--- src/rtl/mem_stage_access_ctrl_if.sv ---
// Bus bundle between the EX/MEM register, the MEM-stage access controller and the data cache.
// The controller takes the slave view; the pipeline/cache environment takes the master view.
interface mem_stage_access_ctrl_if;
  logic        dmemREN_EX_MEM;
  logic        dmemWEN_EX_MEM;
  logic [31:0] dmemaddr_EX_MEM;
  logic [31:0] dmemstore_EX_MEM;
  logic        halt_EX_MEM;
  logic        dhit;
  logic [31:0] dmemload;
  logic        dmemREN;
  logic        dmemWEN;
  logic [31:0] dmemaddr;
  logic [31:0] dmemstore;

  modport slave (
    input  dmemREN_EX_MEM, dmemWEN_EX_MEM, dmemaddr_EX_MEM, dmemstore_EX_MEM, halt_EX_MEM,
    input  dhit, dmemload,
    output dmemREN, dmemWEN, dmemaddr, dmemstore
  );

  modport master (
    output dmemREN_EX_MEM, dmemWEN_EX_MEM, dmemaddr_EX_MEM, dmemstore_EX_MEM, halt_EX_MEM,
    output dhit, dmemload,
    input  dmemREN, dmemWEN, dmemaddr, dmemstore
  );
endinterface

--- src/rtl/mem_stage_access_ctrl.sv ---
// MEM-stage data-cache access controller: one cache access per instruction, stall until dhit,
// load capture for MEM/WB, sticky halt, timeout flag and saturating stall/access counters.
module mem_stage_access_ctrl #(
  parameter int CNT_W   = 32,
  parameter int TIMEOUT = 64
) (
  input  logic                 CLK,
  input  logic                 nRST,
  mem_stage_access_ctrl_if.slave bus,
  output logic                 stall_MEM,
  output logic [31:0]          load_data_MEM,
  output logic                 mem_done,
  output logic                 halt_out,
  output logic                 timeout_err,
  output logic [CNT_W-1:0]     stall_cnt,
  output logic [CNT_W-1:0]     access_cnt
);
  localparam logic [1:0] IDLE = 2'd0;
  localparam logic [1:0] REQ  = 2'd1;
  localparam logic [1:0] DONE = 2'd2;
  localparam logic [1:0] HALT = 2'd3;

  localparam int              TO_W    = $clog2(TIMEOUT + 1);
  localparam logic [TO_W-1:0] TO_MAX  = TO_W'(TIMEOUT);
  localparam logic [TO_W-1:0] TO_LAST = TO_W'(TIMEOUT - 1);

  logic [1:0]      state_reg, state_next;
  logic            ren_reg, wen_reg;
  logic [31:0]     addr_reg, store_reg;
  logic [TO_W-1:0] to_cnt_reg;
  logic            mem_op;
  logic            in_req;

  assign mem_op = bus.dmemREN_EX_MEM | bus.dmemWEN_EX_MEM;
  assign in_req = (state_reg == REQ);

  // Request lines are only live in REQ so a held EX/MEM entry can never re-trigger the cache.
  assign bus.dmemREN   = in_req & ren_reg;
  assign bus.dmemWEN   = in_req & wen_reg;
  assign bus.dmemaddr  = in_req ? addr_reg  : 32'd0;
  assign bus.dmemstore = in_req ? store_reg : 32'd0;
  assign halt_out      = (state_reg == HALT);

  always_comb begin
    state_next = state_reg;
    stall_MEM  = 1'b0;
    mem_done   = 1'b0;
    case (state_reg)
      IDLE: begin
        // Gated by nRST so the stall line is quiet while the block is held in reset.
        stall_MEM = nRST & mem_op & ~bus.halt_EX_MEM;
        if (bus.halt_EX_MEM)
          state_next = HALT;
        else if (mem_op)
          state_next = REQ;
      end
      REQ: begin
        stall_MEM = ~bus.dhit;
        if (bus.dhit)
          state_next = DONE;
      end
      DONE: begin
        mem_done   = 1'b1;
        state_next = IDLE;
      end
      default: state_next = HALT;
    endcase
  end

  always_ff @(posedge CLK or negedge nRST) begin
    if (!nRST) begin
      state_reg     <= IDLE;
      ren_reg       <= 1'b0;
      wen_reg       <= 1'b0;
      addr_reg      <= 32'd0;
      store_reg     <= 32'd0;
      load_data_MEM <= 32'd0;
    end else begin
      state_reg <= state_next;
      if (state_reg == IDLE && !bus.halt_EX_MEM && mem_op) begin
        // A simultaneous read and write is issued as a write only.
        ren_reg   <= bus.dmemREN_EX_MEM & ~bus.dmemWEN_EX_MEM;
        wen_reg   <= bus.dmemWEN_EX_MEM;
        addr_reg  <= bus.dmemaddr_EX_MEM;
        store_reg <= bus.dmemstore_EX_MEM;
      end
      if (in_req && bus.dhit && ren_reg)
        load_data_MEM <= bus.dmemload;
    end
  end

  always_ff @(posedge CLK or negedge nRST) begin
    if (!nRST) begin
      to_cnt_reg  <= '0;
      timeout_err <= 1'b0;
    end else begin
      if (state_reg == IDLE && state_next == REQ)
        to_cnt_reg <= '0;
      else if (in_req && !bus.dhit && to_cnt_reg != TO_MAX) begin
        to_cnt_reg <= to_cnt_reg + TO_W'(1);
        if (to_cnt_reg == TO_LAST)
          timeout_err <= 1'b1;
      end
    end
  end

  always_ff @(posedge CLK or negedge nRST) begin
    if (!nRST) begin
      stall_cnt  <= '0;
      access_cnt <= '0;
    end else begin
      if (stall_MEM && stall_cnt != '1)
        stall_cnt <= stall_cnt + CNT_W'(1);
      if (mem_done && access_cnt != '1)
        access_cnt <= access_cnt + CNT_W'(1);
    end
  end
endmodule

--- src/flat_wrapper.sv ---
// flat-port wrapper written by rule: the top's interface ports become plain ports
module mem_stage_access_ctrl_flat 
#(
  parameter int CNT_W   = 32,
  parameter int TIMEOUT = 64
)
  (CLK, nRST, stall_MEM, load_data_MEM, mem_done, halt_out, timeout_err, stall_cnt, access_cnt, bus_dmemREN_EX_MEM, bus_dmemWEN_EX_MEM, bus_dmemaddr_EX_MEM, bus_dmemstore_EX_MEM, bus_halt_EX_MEM, bus_dhit, bus_dmemload, bus_dmemREN, bus_dmemWEN, bus_dmemaddr, bus_dmemstore);
  mem_stage_access_ctrl_if bus_i ();
  input  logic CLK;
  input  logic nRST;
  output logic stall_MEM;
  output logic [31:0] load_data_MEM;
  output logic mem_done;
  output logic halt_out;
  output logic timeout_err;
  output logic [CNT_W-1:0] stall_cnt;
  output logic [CNT_W-1:0] access_cnt;
  input wire logic [$bits(bus_i.dmemREN_EX_MEM)-1:0] bus_dmemREN_EX_MEM;
  input wire logic [$bits(bus_i.dmemWEN_EX_MEM)-1:0] bus_dmemWEN_EX_MEM;
  input wire logic [$bits(bus_i.dmemaddr_EX_MEM)-1:0] bus_dmemaddr_EX_MEM;
  input wire logic [$bits(bus_i.dmemstore_EX_MEM)-1:0] bus_dmemstore_EX_MEM;
  input wire logic [$bits(bus_i.halt_EX_MEM)-1:0] bus_halt_EX_MEM;
  input wire logic [$bits(bus_i.dhit)-1:0] bus_dhit;
  input wire logic [$bits(bus_i.dmemload)-1:0] bus_dmemload;
  output wire logic [$bits(bus_i.dmemREN)-1:0] bus_dmemREN;
  output wire logic [$bits(bus_i.dmemWEN)-1:0] bus_dmemWEN;
  output wire logic [$bits(bus_i.dmemaddr)-1:0] bus_dmemaddr;
  output wire logic [$bits(bus_i.dmemstore)-1:0] bus_dmemstore;
  assign bus_i.dmemREN_EX_MEM = bus_dmemREN_EX_MEM;
  assign bus_i.dmemWEN_EX_MEM = bus_dmemWEN_EX_MEM;
  assign bus_i.dmemaddr_EX_MEM = bus_dmemaddr_EX_MEM;
  assign bus_i.dmemstore_EX_MEM = bus_dmemstore_EX_MEM;
  assign bus_i.halt_EX_MEM = bus_halt_EX_MEM;
  assign bus_i.dhit = bus_dhit;
  assign bus_i.dmemload = bus_dmemload;
  assign bus_dmemREN = bus_i.dmemREN;
  assign bus_dmemWEN = bus_i.dmemWEN;
  assign bus_dmemaddr = bus_i.dmemaddr;
  assign bus_dmemstore = bus_i.dmemstore;
  mem_stage_access_ctrl #(.CNT_W(CNT_W), .TIMEOUT(TIMEOUT)) u_core (.CLK(CLK), .nRST(nRST), .bus(bus_i), .stall_MEM(stall_MEM), .load_data_MEM(load_data_MEM), .mem_done(mem_done), .halt_out(halt_out), .timeout_err(timeout_err), .stall_cnt(stall_cnt), .access_cnt(access_cnt));
endmodule
--- config.mk ---
export PLATFORM = ihp-sg13g2
export DESIGN_NAME = mem_stage_access_ctrl_flat
export DESIGN_NICKNAME = d
export VERILOG_FILES = /design/src/rtl/mem_stage_access_ctrl_if.sv /design/src/rtl/mem_stage_access_ctrl.sv /design/src/flat_wrapper.sv
export SDC_FILE = /design/constraint.sdc
export NUM_CORES = 1
export LEC_CHECK = 0
export BUFFER_PORTS_ARGS = -buffer_cell sg13g2_buf_2
export CAP_MARGIN = 25
export CORE_ASPECT_RATIO = 1.4
export CORE_UTILIZATION = 47
export DETAILED_ROUTE_END_ITERATION = 8
export GPL_TIMING_DRIVEN = 0
export PLACE_DENSITY = 0.86
export SKIP_CTS_REPAIR_TIMING = 1
export SLEW_MARGIN = 20
export SYNTH_ARGS = -nofsm -noshare
export SYNTH_HDL_FRONTEND = slang
export SYNTH_SLANG_ARGS = --single-unit
--- constraint.sdc ---
create_clock -name CLK -period 2.18 [get_ports CLK]
set_input_delay 0.218 -clock CLK [delete_from_list [all_inputs] [get_ports CLK]]
set_output_delay 0.218 -clock CLK [all_outputs]
set_load 0.01 [all_outputs]
--- ihp-sg13g2_excerpts/config.mk ---
# From ihp-sg13g2/config.mk (excerpt)
# The design's config.mk overrides what is set with ?=.
export DONT_USE_CELLS += \
sg13g2_lgcp_1 \
sg13g2_sighold \
sg13g2_slgcp_1 \
sg13g2_dfrbp_2
export IO_PLACER_V ?= Metal2
export IO_PLACER_H ?= Metal3
export CORE_MARGIN ?= 17.5
export PLACE_DENSITY ?= 0.65
export MIN_ROUTING_LAYER    ?= Metal2
export MAX_ROUTING_LAYER    ?= Metal5
--- ihp-sg13g2_excerpts/tech.lef ---
# From ihp-sg13g2/lef/sg13g2_tech.lef (excerpt)
LAYER Metal1
  TYPE ROUTING ;
  DIRECTION HORIZONTAL ;
  PITCH 0.42 ;
  WIDTH 0.16 ;
END Metal1
LAYER Metal2
  TYPE ROUTING ;
  DIRECTION VERTICAL ;
  PITCH 0.48 ;
  WIDTH 0.20 ;
END Metal2
LAYER Metal3
  TYPE ROUTING ;
  DIRECTION HORIZONTAL ;
  PITCH 0.42 ;
  WIDTH 0.20 ;
END Metal3
LAYER Metal4
  TYPE ROUTING ;
  DIRECTION VERTICAL ;
  PITCH 0.48 ;
  WIDTH 0.20 ;
END Metal4
LAYER Metal5
  TYPE ROUTING ;
  DIRECTION HORIZONTAL ;
  PITCH 0.42 ;
  WIDTH 0.20 ;
END Metal5
# From ihp-sg13g2/lef/sg13g2_stdcell.lef (excerpt)
SITE CoreSite
  CLASS CORE ;
  SIZE 0.48 BY 3.78 ;
END CoreSite
--- ihp-sg13g2_excerpts/setRC.tcl ---
# From ihp-sg13g2/setRC.tcl (excerpt)
# Resistance in kohm and capacitance in pF, per um of wire. Final timing uses extracted values instead.
set_layer_rc -layer Metal2 -resistance 2.53519E-03 -capacitance 1.69121E-04
set_layer_rc -layer Metal3 -resistance 1.54329E-03 -capacitance 1.82832E-04
set_layer_rc -layer Metal4 -resistance 6.31424E-04 -capacitance 1.66454E-04
set_layer_rc -layer Metal5 -resistance 6.84051E-04 -capacitance 8.57431E-05
set_wire_rc -signal -resistance 2.07259E-03 -capacitance 1.73072E-04
set_wire_rc -clock -resistance 2.48603E-03 -capacitance 1.44812E-04
--- ihp-sg13g2_excerpts/cells.lib ---
/* Excerpt of the cell library that the flow read, with its values unchanged. Cells: for some kinds
   of gate, the type with the most total area after synthesis of run 1. It also covers part of the
   worst setup path after synthesis of run 1. Some of that path's arcs have their delay table, in
   full. Where several tables fit an arc's edges, the slowest sets its delay; tables that set no
   delay on this path are left out. Everything else is left out. */
/* ihp-sg13g2/lib/sg13g2_stdcell_typ_1p20V_25C.lib */
library (sg13g2_stdcell_typ_1p20V_25C) {
  delay_model : table_lookup;
  capacitive_load_unit (1,pf);
  leakage_power_unit : "1pW";
  time_unit : "1ns";
  voltage_unit : "1V";
  input_threshold_pct_fall : 50;
  input_threshold_pct_rise : 50;
  nom_temperature : 25;
  nom_voltage : 1.2;
  output_threshold_pct_fall : 50;
  output_threshold_pct_rise : 50;
  slew_lower_threshold_pct_fall : 20;
  slew_lower_threshold_pct_rise : 20;
  slew_upper_threshold_pct_fall : 80;
  slew_upper_threshold_pct_rise : 80;
  operating_conditions (sg13g2_stdcell_typ_1p20V_25C) {
    process : 1;
    temperature : 25;
    voltage : 1.2;
  }
  lu_table_template (TIMING_DELAY_7x7ds1) {
    variable_1 : input_net_transition;
    variable_2 : total_output_net_capacitance;
  }
  cell (sg13g2_and2_1) {
    area : 9.072;
    cell_leakage_power : 137.61;
    pin (X) {
      direction : "output";
      function : "(A*B)";
    }
    pin (A) {
      direction : "input";
      capacitance : 0.00254256;
      rise_capacitance : 0.00254437;
      fall_capacitance : 0.00254074;
    }
    pin (B) {
      direction : "input";
      capacitance : 0.00253612;
      rise_capacitance : 0.0025895;
      fall_capacitance : 0.00248274;
    }
  }
  cell (sg13g2_dfrbpq_1) {
    area : 48.9888;
    cell_leakage_power : 510.516;
    pin (Q) {
      direction : "output";
      function : "IQ";
      timing () {
        related_pin : "CLK";
        timing_sense : non_unate;
        timing_type : rising_edge;
        cell_rise (TIMING_DELAY_7x7ds1) {
          index_1 ("0.0186, 0.0966, 0.174, 0.3294, 0.6408, 1.263, 2.5074");
          index_2 ("0.001, 0.0234, 0.039, 0.0648, 0.108, 0.18, 0.3");
          values ( \
            "0.156312, 0.221556, 0.264872, 0.336742, 0.456284, 0.655461, 0.98727", \
            "0.193883, 0.259702, 0.303134, 0.374646, 0.494267, 0.693571, 1.02603", \
            "0.219552, 0.28525, 0.328671, 0.400172, 0.519756, 0.718981, 1.05283", \
            "0.258003, 0.323679, 0.367198, 0.438686, 0.558207, 0.75734, 1.0894", \
            "0.313349, 0.378983, 0.422406, 0.494019, 0.613563, 0.812697, 1.14462", \
            "0.389671, 0.455303, 0.498808, 0.570266, 0.689911, 0.889149, 1.22102", \
            "0.492522, 0.55849, 0.601935, 0.673454, 0.793027, 0.992345, 1.32417" \
          );
        }
      }
    }
    pin (CLK) {
      direction : "input";
      capacitance : 0.00276968;
      rise_capacitance : 0.00296935;
      fall_capacitance : 0.00253673;
    }
    pin (D) {
      direction : "input";
      capacitance : 0.00141962;
      rise_capacitance : 0.00140953;
      fall_capacitance : 0.00142972;
    }
    pin (RESET_B) {
      direction : "input";
      capacitance : 0.00508666;
      rise_capacitance : 0.00509659;
      fall_capacitance : 0.00507838;
    }
    ff (IQ,IQN) {
      clear : "RESET_B'";
      clocked_on : "CLK";
      next_state : "D";
    }
  }
  cell (sg13g2_mux2_1) {
    area : 18.144;
    cell_leakage_power : 246.339;
    pin (X) {
      direction : "output";
      function : "(!S*A0)+(S*A1)";
      timing () {
        related_pin : "S";
        timing_sense : negative_unate;
        timing_type : combinational;
        when : "(A0 * !A1)";
        cell_fall (TIMING_DELAY_7x7ds1) {
          index_1 ("0.0186, 0.0966, 0.174, 0.3294, 0.6408, 1.263, 2.5074");
          index_2 ("0.001, 0.0234, 0.039, 0.0648, 0.108, 0.18, 0.3");
          values ( \
            "0.138607, 0.204684, 0.240811, 0.299048, 0.395457, 0.555442, 0.821987", \
            "0.171992, 0.237997, 0.274246, 0.332492, 0.428918, 0.58914, 0.855724", \
            "0.193266, 0.259153, 0.295551, 0.353757, 0.450214, 0.610351, 0.876965", \
            "0.223782, 0.289763, 0.326061, 0.384371, 0.480781, 0.640974, 0.90745", \
            "0.268417, 0.334422, 0.370815, 0.429111, 0.525507, 0.685743, 0.952196", \
            "0.330238, 0.396961, 0.433315, 0.491585, 0.588106, 0.748273, 1.01484", \
            "0.412935, 0.481315, 0.517845, 0.576458, 0.672935, 0.833431, 1.0999" \
          );
        }
      }
    }
    pin (A0) {
      direction : "input";
      capacitance : 0.00278055;
      rise_capacitance : 0.00282301;
      fall_capacitance : 0.00273808;
    }
    pin (A1) {
      direction : "input";
      capacitance : 0.00288461;
      rise_capacitance : 0.0029269;
      fall_capacitance : 0.00284232;
    }
    pin (S) {
      direction : "input";
      capacitance : 0.00505031;
      rise_capacitance : 0.00509659;
      fall_capacitance : 0.00500403;
    }
  }
  cell (sg13g2_nand4_1) {
    area : 10.8864;
    pin (Y) {
      direction : "output";
      function : "!(A*B*C*D)";
      timing () {
        related_pin : "C";
        timing_sense : negative_unate;
        timing_type : combinational;
        cell_fall (TIMING_DELAY_7x7ds1) {
          index_1 ("0.0186, 0.0966, 0.174, 0.3294, 0.6408, 1.263, 2.5074");
          index_2 ("0.001, 0.0234, 0.039, 0.0648, 0.108, 0.18, 0.3");
          values ( \
            "0.0791897, 0.257114, 0.379621, 0.581898, 0.920276, 1.48483, 2.42468", \
            "0.10484, 0.287102, 0.410026, 0.612881, 0.951772, 1.51633, 2.45636", \
            "0.122763, 0.31317, 0.436788, 0.639716, 0.978718, 1.5433, 2.48382", \
            "0.149237, 0.359991, 0.487556, 0.692292, 1.03187, 1.59691, 2.53813", \
            "0.184844, 0.43981, 0.57861, 0.793643, 1.13878, 1.70466, 2.64554", \
            "0.231357, 0.56474, 0.728882, 0.968928, 1.3381, 1.91894, 2.86522", \
            "0.305536, 0.750595, 0.96008, 1.24848, 1.67121, 2.30329, 3.28792" \
          );
        }
      }
    }
    pin (A) {
      direction : "input";
      capacitance : 0.00287103;
      rise_capacitance : 0.00290247;
      fall_capacitance : 0.00283958;
    }
    pin (B) {
      direction : "input";
      capacitance : 0.00301034;
      rise_capacitance : 0.00310698;
      fall_capacitance : 0.00291369;
    }
    pin (C) {
      direction : "input";
      capacitance : 0.00302907;
      rise_capacitance : 0.00313842;
      fall_capacitance : 0.00291972;
    }
    pin (D) {
      direction : "input";
      capacitance : 0.00299934;
      rise_capacitance : 0.00312127;
      fall_capacitance : 0.00287742;
    }
  }
  cell (sg13g2_xnor2_1) {
    area : 14.5152;
    cell_leakage_power : 194.767;
    pin (Y) {
      direction : "output";
      function : "!(A^B)";
    }
    pin (A) {
      direction : "input";
      capacitance : 0.00562179;
      rise_capacitance : 0.00565498;
      fall_capacitance : 0.0055886;
    }
    pin (B) {
      direction : "input";
      capacitance : 0.00508831;
      rise_capacitance : 0.00510961;
      fall_capacitance : 0.00506701;
    }
  }
}
After elaboration in Yosys (flattened, before gate mapping)
Index checks and enable logic that the tools add are counted.
Operators by class
  muxes and demuxes: 10
  equal/unequal tests: 8
  add/subtract/negate cells: 3
  bitwise logic cells: 10
  reductions and logical operators: 14
Operator list (number)
  32-bit by 1-bit adder with 32-bit output (second input constant): 2
  32-bit 2-to-1 mux: 2
  32-bit inequality test (second input constant): 2
  7-bit 2-to-1 mux: 2
  1-bit logical AND: 9
  7-bit by 1-bit adder with 7-bit output (second input constant): 1
  7-bit by 6-bit == test with 1-bit output (second input constant): 1
  7-bit inequality test (second input constant): 1
  2-bit 2-to-1 mux: 3
  2-bit case mux with 3 select lines: 1
  1-bit bitwise AND: 5
  2-bit by 1-bit == test with 1-bit output (second input constant): 2
  2-bit == test (second input constant): 2
  1-bit inverter: 4
  3-bit AND reduction: 1
  1-bit logical NOT: 2
  2-bit logical NOT: 1
  1-bit case mux with 2 select lines: 1
  2-bit nonzero test: 1
  1-bit 2-to-1 mux: 1
  1-bit OR: 1
Storage, ports and cells
  input bits: 102
  logic and storage cells: 55
  bits in registers: 172
  output and inout bits: 166

Longest topological paths before layout
Gate-level depths: netlist of run 1.
  word-level depth: 8
  mapped depth: 7
  mapped depth without buffers: 6

Worst setup path before layout of run 1
OpenSTA, ideal clock, no wires.
  path type: register -> register
  from: reg u_core.access_cnt[7]
  to: reg u_core.access_cnt[30]
  cell stages (with the launch flop): 6
  library setup time: 0.122 ns
  path slack: 0.905 ns
  buffers on the path: 0
  arrival time: 1.153 ns
  path through: dfrbpq_1 -> nand4_1 -> or3_1 -> nor4_2 -> nor2b_2 -> mux2_1
On the way
  cells in the longest elaborated chain, start to end: 2
  elaborated cells between the ends (all ways): 3
  classes of those cells: 1 x add/sub; 1 x eq/ne; 1 x reduce/logical
RTL lines
  from (decl): RTL line mem_stage_access_ctrl.sv:16  | output logic [CNT_W-1:0] access_cnt
  from (signal assigned): RTL line mem_stage_access_ctrl.sv:115  | access_cnt <= access_cnt + CNT_W'(1);
  branches (longest 2 deep; another with 32-bit by 1-bit adder with 32-bit output)
Several ways; the timed one is not identified.
A chain may end at the register's enable or synchronous reset.

Worst setup path in the final report of run 1
  from: reg u_core.state_reg[0]
  to: out bus_dmemaddr[17]
On the way
  cells in the longest elaborated chain, start to end: 2
RTL lines
  from (decl): RTL line mem_stage_access_ctrl.sv:27  | logic [1:0] state_reg, state_next;
  from (signal assigned): RTL line mem_stage_access_ctrl.sv:79  | state_reg <= state_next;
  2-bit by 1-bit == test with 1-bit output: RTL line mem_stage_access_ctrl.sv:35  | assign in_req = (state_reg == REQ);
  32-bit 2-to-1 mux: RTL line mem_stage_access_ctrl.sv:40  | assign bus.dmemaddr = in_req ? addr_reg : 32'd0;
  to (decl): RTL line flat_wrapper.sv:27  | output wire logic [$bits(bus_i.dmemaddr)-1:0] bus_dmemaddr;
No other way between the ends.

Cells and area after synthesis of run 1, for the excerpt's cell types
Instances and area
  dfrbpq_1: number 172, area of all instances 8426.1 um^2
  mux2_1: number 105, area of all instances 1905.1 um^2
  and2_1: number 79, area of all instances 716.7 um^2
  xnor2_1: number 38, area of all instances 551.6 um^2
  nand4_1: number 22, area of all instances 239.5 um^2
  types not in the excerpt (27): number 230, area of all instances 2247.9 um^2
  all cells: number 646, area of all instances 14086.8 um^2

Worst setup path after synthesis of run 1, arc by arc
OpenSTA, ideal clock, no wires.
Launch
  path type: register -> register
  clock arrival at the launching flip-flop: 0.0000 ns
Arcs
  dfrbpq_1: pins CLK -> Q, edges rise -> rise, input transition 0.0000 ns, fanout 5, load 0.0219 pF, arc delay 0.2080 ns, arrival at the output 0.2080 ns
  nand4_1: pins C -> Y, edges rise -> fall, input transition 0.0973 ns, fanout 3, load 0.0105 pF, arc delay 0.1821 ns, arrival at the output 0.3902 ns
  or3_1: pins C -> X, edges fall -> fall, input transition 0.1583 ns, fanout 3, load 0.0146 pF, arc delay 0.2062 ns, arrival at the output 0.5964 ns
  nor4_2: pins B -> Y, edges fall -> rise, input transition 0.0708 ns, fanout 5, load 0.0172 pF, arc delay 0.2206 ns, arrival at the output 0.8170 ns
  nor2b_2: pins B_N -> Y, edges rise -> rise, input transition 0.2128 ns, fanout 2, load 0.0080 pF, arc delay 0.1718 ns, arrival at the output 0.9888 ns
  mux2_1: pins S -> X, edges rise -> fall, input transition 0.0748 ns, fanout 1, load 0.0014 pF, arc delay 0.1639 ns, arrival at the output 1.1527 ns
End of the path
  arrival time: 1.1527 ns
  required time: 2.0580 ns
  path slack: 0.9053 ns

==> results of run 1 <==
placed cells by master, fill, tap and decap left out, types with 10 or more instances in the layout:
master,Yosys,routed
xnor2_1,38,38
xor2_1,13,13
nand4_1,22,22
nand3_1,24,24
nor2_1,24,24
dfrbpq_1,172,172
inv_1,21,33
and2_1,79,79
buf_8,2,35
nor4_2,10,10
buf_2,7,274
nand2_1,32,32
mux2_1,105,105
buf_16,0,16
buf_1,22,75
nor3_1,11,11
layout make-up:
| class | count | share of cell area, % |
|---|---|---|
| plain buffers | 32 | 1.54 |
| repair buffers | 320 | 15.2 |
| flip-flops and latches | 172 | 45.6 |
| clock inverters | 12 | 0.354 |
| clock buffers | 49 | 8.15 |
| multi-input cells | 421 | 28.5 |
| inverters | 21 | 0.619 |
metrics by stage:
stage	setup TNS [ns]	hold slack [ns]	utilization, %	instances	total power, mW
after CTS	0	0.0164	63.2	1027	11.6
after floorplan	0	0.290	-	646	7.24
final	0	0.0423	63.2	1027	11.5
after global routing	0	0.00970	63.2	1027	12.0
after detailed placement	0	0.281	57.8	966	8.36
after global placement	-82.11	0.274	56.5	913	8.23
power by group through the flow:
stage	Clock (mW)	Combinational, mW	Sequential [mW]
after floorplan	0	1.14	6.10
after global placement	0	2.11	6.12
after detailed placement	0	2.24	6.12
after CTS	3.27	2.25	6.10
after global routing	3.41	2.41	6.19
final	3.23	2.21	6.10
worst paths after layout:
| kind | cells past startpoint | end | from |
|---|---|---|---|
| max | 8 | bus_dmemaddr[17] | u_core.state_reg[0] |
| min | 2 | u_core.addr_reg[26] | bus_dmemaddr_EX_MEM[26] |
| max reg2reg | 8 | u_core.stall_cnt[5] | u_core.state_reg[0] |
| min reg2reg | 1 | u_core.timeout_err | u_core.timeout_err |
| max in group asynchronous | 5 | u_core.access_cnt[30] | nRST |
| min in group asynchronous | 2 | u_core.stall_cnt[12] | nRST |
cells in the mapped netlist, types with 9 or more instances:
cell type	n	share of area (%)
and2_1	79	5.1
and4_1	9	0.93
buf_1	22	1.1
dfrbpq_1	172	60
inv_1	21	0.81
mux2_1	105	14
nand2_1	32	1.6
nand3_1	24	1.5
nand4_1	22	1.7
nor2_1	24	1.2
nor3_1	11	0.71
nor4_2	10	1.5
xnor2_1	38	3.9
xor2_1	13	1.3
worst max-delay path: cells and delay by family, from the launching register on:
family	cells	cell delay, ns
flip-flops	1	0.23
buffers and inverters	6	0.86
AND/OR/NAND/NOR	2	0.26
kinds of logic after synthesis:
family / Yosys count / share of synthesized area (%)
simple gates: 244 / 17.0
flops: 172 / 59.8
mux: 105 / 13.5
buf+inv: 53 / 2.83
xor+xnor: 51 / 5.26
compound gates: 21 / 1.57
layer usage:
layer / track usage [%] / wire [um]
Metal4: 0.175 / 809
Metal2: 24.8 / 16500
Metal5: 0 / 0
Metal3: 14.5 / 13700
==> impl_metrics.py, run 1 <==
metrics = {
    "synth": {
        "synth_cells": 646,
        "ys.flop_type": "dfrbpq_1",
        "syn_area_sq_um": 14100,
        "ys_types": 32,
        "synth.avg_cell_area_sq_um": 21.8,
        "ys_seq_area_share_pct": 59.8,
        "ys_ff_latch": 172,
        "synth_nets": 748,
        "yosysWarningCount": 1,
    },
    "timing": {
        "slew_headroom_pct": 86.5,
        "fin_worst_skew_ns": 0.00583,
        "timing.final.ws_setup_ns": 0.247,
        "drv_slew": 0,
        "finalCriticalPeriod_ns": 1.93,
        "tightest_slew_ns": 0.339,
        "min_period_over_period_pct": 88.7,
        "max_freq_ghz": 0.517,
        "drv_fanout": 1,
        "hold_viol": 0,
        "rsz0062_at_grt": "false",
        "setup_viol": 0,
    },
    "pwr": {
        "intPower_mw": 9.12,
        "power_density_nw_per_um2": 624,
        "power_frac_comb_pct": 19.2,
        "peakVddDrop_v": 0.00674,
        "pwr-share-clk_pct": 28.0,
        "switching_share_pct": 20.9,
        "p_seq_share_pct": 52.9,
        "switching_power_mw": 2.41,
        "p_leak_nw": 825,
    },
    "route": {
        "avgViaCountPerCell": 5.85,
        "antenna_left": 0,
        "drtIter0Drc": 330,
        "vias": 6012,
        "wire_per_inst_um": 30.2,
        "drc": 0,
        "firstDrtPassIters": 4,
        "wl_um": 31000,
    },
    "outcome": {
        "status": "finished with violations",
        "violations": "max-fanout violations",
    },
    "placement": {
        "placed_area_sq_um": 16900,
        "dp_hpwl_um": 24300,
        "io_buffers": 267,
        "place_ws_ns": 0.316,
        "gp_congestion": 0.588,
    },
    "worst_setup_path": {
        "critPathKind": "flop to output port",
        "required_ns": 1.96,
        "end_kind": "output port",
        "path_common_cell": "buf_1",
        "worstPathArrival_ns": 1.71,
        "path_cells": "nor2b_1, buf_1, buf_1, buf_1, buf_1, buf_1, and2_1, buf_2",
        "cpMaxStageDelayCell": "dfrbpq_1",
        "r2r_setup_slack_ns": 0.42,
        "critPathLaunchType": "flop",
        "critical-path-max-stage-delay_ns": 0.23,
        "crit_fanout": 8,
    },
    "global_routing": {
        "grt_pass1_vias": 6399,
        "overflow": 0,
        "antenna_found_initial": 0,
        "grt_max_degree": 17,
        "grt_pass1_wl_um": 47400,
        "grtUsageTotal_pct": 9.56,
    },
    "cells_and_area": {
        "drive_gt1_share_pct": 33.1,
        "area_growth_pct": 31.1,
        "regArea_sq_um": 8430,
        "multi_input_area_sq_um": 5260,
        "nNetsFinal": 1119,
        "n_antenna_cell": 0,
        "n_fill_cell": 1376,
        "final_area_sq_um": 18500,
    },
    "floorplan": {
        "die_h_um": 240,
        "ioPinCount": 268,
        "start_util_pct": 48.2,
        "rows": 53,
        "die_area_sq_um": 43500,
        "tap_cells": 0,
        "die_w_um": 181,
        "fp.coreArea_sq_um": 29200,
    },
    "cts": {
        "clk_latency_ns": 0.36,
        "ctsHtreeMaxLevel": 5,
        "clock_sinks": 172,
        "numCtsBuffers": 49,
        "cts_buffer_depth": 3,
        "clkTransAtPathRegs_ns": 0.03,
        "cts_tree": "built",
        "clock-root-buffer": "buf_8",
    },
    "flow_run": {
        "drv_cap": 0,
    },
    "hold_path": {
        "holdCritPathClass": "primary input to flop",
    },
}
No activity file was read; power rests on OpenSTA's default activity.
==> run 2, diff against run 1 <==
==> constraint.sdc (replaced) <==
create_clock -name CLK -period 1.9 [get_ports CLK]
set_input_delay 0.19 -clock CLK [delete_from_list [all_inputs] [get_ports CLK]]
set_output_delay 0.19 -clock CLK [all_outputs]
set_load 0.1 [all_outputs]
==> impl_metrics.py, run 2 (synthesis gave the netlist of run 1 again) <==
metrics = {
    "cells_and_area": {
        "n_antenna_cell": 0,
        "layout_common_cells": "buf_2, dfrbpq_1, mux2_1",
        "area_growth_pct": 40.9,
        "final_util_pct": 67.9,
        "final_common_cell": "buf_2",
        "fin_cells": 1095,
        "drive_gt1_share_pct": 31.9,
        "nNetsFinal": 1187,
    },
    "route": {
        "metal4_length_um": 1220,
        "drc": 0,
        "antenna_left": 0,
        "highest_layer": "Metal4",
        "vias": 6536,
        "wire_per_inst_um": 32.1,
        "wl_metal2_um": 19200,
        "drtIter0Drc": 397,
        "avgViaCountPerCell": 5.97,
        "firstDrtPassIters": 4,
        "wl_um": 35200,
        "wl_metal3_um": 14700,
    },
    "timing": {
        "timing.final.ws_setup_ns": 0.0876,
        "max_freq_ghz": 0.552,
        "min_period_over_period_pct": 95.4,
        "fin_tns_setup_ns": 0,
        "hold_viol": 0,
        "drv_slew": 0,
        "tightest_slew_ns": 0.336,
        "setup_viol": 0,
        "finalCriticalPeriod_ns": 1.81,
        "fin_worst_skew_ns": 0.00661,
        "drv_fanout": 1,
        "slew_headroom_pct": 86.6,
    },
    "worst_setup_path": {
        "path_cells": "nor2b_1, buf_2, buf_2, buf_4, buf_1, buf_2, and2_1, buf_4",
        "cpMaxStageDelayCell": "dfrbpq_1",
        "crit_family": "buffers and inverters",
        "critical-path-max-stage-delay_ns": 0.23,
        "crit_fanout": 8,
        "required_ns": 1.71,
        "critPathLaunchType": "flop",
        "path_common_cell": "buf_2",
        "critPathKind": "flop to output port",
        "cp_num_buf_inv": 6,
        "worstPathArrival_ns": 1.62,
        "end_kind": "output port",
    },
    "floorplan": {
        "die_area_sq_um": 43500,
        "die_w_um": 181,
        "fp.coreArea_sq_um": 29200,
        "die_h_um": 240,
        "start_util_pct": 48.2,
        "ioPinCount": 268,
        "rows": 53,
        "tap_cells": 0,
    },
    "pwr": {
        "power_density_nw_per_um2": 839,
        "p_total_mw": 16.6,
        "p_leak_nw": 786,
        "peakVddDrop_v": 0.00741,
    },
    "cts": {
        "clock_sinks": 172,
        "ctsHtreeMaxLevel": 5,
        "cts_tree": "built",
        "clkTransAtPathRegs_ns": 0.03,
        "clk_latency_ns": 0.37,
        "cts_buffer_depth": 3,
        "numCtsBuffers": 49,
        "clock-root-buffer": "buf_8",
    },
    "placement": {
        "place_ws_ns": 0.0637,
        "io_buffers": 267,
        "dp_hpwl_um": 24300,
        "gp_congestion": 0.588,
        "dp.cells": 966,
    },
    "outcome": {
        "violations": "max-fanout violations",
        "status": "finished with violations",
    },
    "global_routing": {
        "grt_max_degree": 17,
        "grt_pass1_wl_um": 47400,
        "antenna_found_initial": 0,
        "grt_pass1_vias": 6399,
        "overflow": 0,
        "grtUsageTotal_pct": 9.56,
    },
    "hold_path": {
        "holdCritPathClass": "primary input to flop",
    },
    "flow_run": {
        "drv_cap": 0,
    },
}
## run 2: cell types whose count changed in the layout (fill, tap and decap cells not counted), sizes merged
cell / before / now
dlygate4sd3: 0 / 68
## run 2: through the flow
| stage | hold slack, ns | cell area [sq um] |
|---|---|---|
| 5_1_grt | -0.00579 | 19800 |
| 6_report | 0.0225 | 19800 |
| 4_1_cts | -0.0116 | 18500 |
| 2_1_floorplan | 0.269 | 14100 |
| 3_5_place_dp | 0.281 | 16900 |
| 3_3_place_gp | 0.274 | 16500 |
## run 2: worst paths after layout
check	start	to	slack [ns]	cells past startpoint
max	u_core.state_reg[0]	bus_dmemaddr[29]	0.09	8
max in group asynchronous	nRST	u_core.access_cnt[30]	0.91	5
min	bus_dmemstore_EX_MEM[2]	u_core.store_reg[2]	0.02	2
max reg2reg	u_core.stall_cnt[1]	u_core.stall_cnt[5]	0.22	7
min reg2reg	u_core.timeout_err	u_core.timeout_err	0.28	1
min in group asynchronous	nRST	u_core.stall_cnt[12]	0.19	2
## run 2: area by class of cell
| cell class | instances | area, sq um |
|---|---|---|
| Buffer | 32 | 288 |
| Clock buffer | 49 | 1500 |
| Clock inverter | 12 | 65.3 |
| Fill cell | 1209 | 9390 |
| Inverter | 21 | 116 |
| Multi-Input combinational cell | 421 | 5260 |
| Sequential cell | 172 | 8430 |
| Timing Repair Buffer | 388 | 4180 |
## run 2: power by group
| group | switching (mW) | total, mW | internal [mW] |
|---|---|---|---|
| clock network | 1.21 | 3.73 | 2.52 |
| logic | 4.21 | 5.88 | 1.67 |
| registers | 0.494 | 7.04 | 6.55 |
| total | 5.92 | 16.6 | 10.7 |
## run 2: routing by layer
layer | up-vias | track usage (%)
Metal1 | 3266 | -
Metal2 | 3114 | 24.8
Metal3 | 156 | 14.5
Metal4 | 0 | 0.175
Metal5 | - | 0
==> run 3, diff against run 2 <==
==> constraint.sdc (replaced) <==
create_clock -name CLK -period 1.9 [get_ports CLK]
set_input_delay 0.38 -clock CLK [delete_from_list [all_inputs] [get_ports CLK]]
set_output_delay 0.38 -clock CLK [all_outputs]
set_load 0.1 [all_outputs]
==> impl_metrics.py, run 3 (synthesis gave the netlist of run 1 again) <==
metrics = {
    "outcome": {
        "status": "finished with violations",
        "violations": "max-fanout violations",
    },
    "floorplan": {
        "tap_cells": 0,
        "ioPinCount": 268,
        "start_util_pct": 48.2,
        "die_h_um": 240,
        "rows": 53,
        "die_w_um": 181,
        "fp.coreArea_sq_um": 29200,
        "die_area_sq_um": 43500,
    },
    "route": {
        "wl_um": 31700,
        "wl_metal2_um": 16900,
        "wire_per_inst_um": 30.8,
        "vias": 6037,
        "drtIter0Drc": 317,
        "antenna_left": 0,
        "metal4_length_um": 1000,
        "wl_metal3_um": 13800,
        "firstDrtPassIters": 4,
        "drc": 0,
        "avgViaCountPerCell": 5.86,
    },
    "pwr": {
        "p_leak_nw": 815,
        "pwr-share-clk_pct": 22.2,
        "power_frac_comb_pct": 35.6,
        "p_seq_share_pct": 42.1,
        "peakVddDrop_v": 0.00864,
        "power_density_nw_per_um2": 875,
        "intPower_mw": 10.8,
        "switching_power_mw": 5.80,
        "switching_share_pct": 34.9,
        "p_total_mw": 16.6,
    },
    "timing": {
        "timing.hold.ws_ns": 0.205,
        "finalCriticalPeriod_ns": 1.79,
        "max_freq_ghz": 0.558,
        "fin_worst_skew_ns": 0.00562,
        "drv_slew": 0,
        "hold_viol": 0,
        "tightest_slew_ns": 0.337,
        "slew_headroom_pct": 86.6,
        "min_period_over_period_pct": 94.3,
        "setup_viol": 0,
        "drv_fanout": 1,
    },
    "global_routing": {
        "grt_max_degree": 17,
        "grtUsageTotal_pct": 9.56,
        "overflow": 0,
        "antenna_found_initial": 0,
        "grt_pass1_vias": 6399,
        "grt_pass1_wl_um": 47400,
    },
    "worst_setup_path": {
        "path_cells": "nor2b_2, buf_8, buf_8, buf_4, buf_2, buf_4, and2_1, buf_8",
        "end_kind": "output port",
        "reg2reg_to": "u_core.stall_cnt[5]",
        "required_ns": 1.52,
        "worstPathArrival_ns": 1.41,
        "rr_startpoint": "u_core.stall_cnt[1]",
        "cpMaxStageDelayCell": "dfrbpq_2",
        "crit_fanout": 8,
        "critPathLaunchType": "flop",
        "r2r_setup_slack_ns": 0.21,
        "critical-path-max-stage-delay_ns": 0.21,
        "critPathKind": "flop to output port",
        "reg2reg_depth": 7,
        "path_common_cell": "buf_8",
    },
    "cells_and_area": {
        "area_growth_pct": 34.9,
        "layout_common_cells": "buf_2, dfrbpq_1, mux2_1",
        "regArea_sq_um": 8430,
        "final_common_cell": "buf_2",
        "final_util_pct": 65.0,
        "multi_input_area_sq_um": 5270,
        "drive_gt1_share_pct": 34.6,
        "n_fill_cell": 1319,
        "n_antenna_cell": 0,
        "nNetsFinal": 1122,
        "fin_cells": 1030,
    },
    "cts": {
        "clkTransAtPathRegs_ns": 0.03,
        "numCtsBuffers": 49,
        "ctsHtreeMaxLevel": 5,
        "clock-root-buffer": "buf_8",
        "clk_latency_ns": 0.36,
        "clock_sinks": 172,
        "cts_buffer_depth": 3,
        "cts_tree": "built",
    },
    "hold_path": {
        "holdCritPathClass": "primary input to flop",
        "hold_end": "u_core.addr_reg[19]",
        "worstHoldStart": "bus_dmemaddr_EX_MEM[19]",
        "hold_depth": 2,
    },
    "placement": {
        "dp.cells": 966,
        "dp_hpwl_um": 24300,
        "io_buffers": 267,
        "gp_congestion": 0.588,
    },
    "flow_run": {
        "drv_cap": 0,
    },
}
-- run 3: changes by cell type in the layout (fill, tap and decap cells not counted), sizes merged --
cell | before | now
dlygate4sd3 | 68 | 0
buf | 401 | 404
-- run 3: final cells by class --
type / instances / area share [%]
Clock buffer: 49 / 7.91
Timing Repair Buffer: 323 / 17.4
Multi-Input combinational cell: 421 / 27.7
Buffer: 32 / 1.70
Clock inverter: 12 / 0.344
Sequential cell: 172 / 44.3
Inverter: 21 / 0.611
-- run 3: worst max path at each step --
stage,startpoint,endpoint,depth (start not counted)
2_1_floorplan,bus_dmemREN_EX_MEM,u_core.stall_cnt[18],7
3_3_place_gp,nRST,stall_MEM,4
3_5_place_dp,bus_dmemWEN_EX_MEM,stall_MEM,8
4_1_cts,u_core.state_reg[0],bus_dmemaddr[17],8
5_1_grt,u_core.state_reg[0],bus_dmemstore[16],6
6_report,u_core.state_reg[0],bus_dmemaddr[22],8
-- run 3: critical path, delay by kind of cell, from the launching register on --
kind          cells  cell delay (ns)
buf+inv           6             0.60
simple gates      2             0.24
flops             1             0.21
-- run 3: power by group through the flow --
stage,clock network (mW),logic (mW),registers (mW)
global placement,0,5.41,7.02
floorplan,0,2.76,8.52
CTS,3.75,5.56,7.00
detailed placement,0,5.55,7.02
finish,3.70,5.93,7.01
global route,3.91,6.16,7.10
-- run 3: through the flow --
step | worst slack (ns) | area [sq um] | setup TNS [ns]
global placement | -1.79 | 16500 | -173.02
global route | -0.000326 | 19000 | -0.000326
finish | 0.109 | 19000 | 0
detailed placement | -0.161 | 16900 | -1.02
CTS | -0.381 | 18500 | -13.21
floorplan | 0.259 | 14100 | 0
-- run 3: routing by layer --
layer	vias to the layer above	part of all wire, %	GRT usage, %
Metal5	-	0	0
Metal2	2809	53	24.8
Metal3	94	44	14.5
Metal4	0	3.2	0.175
Metal1	3134	-	-
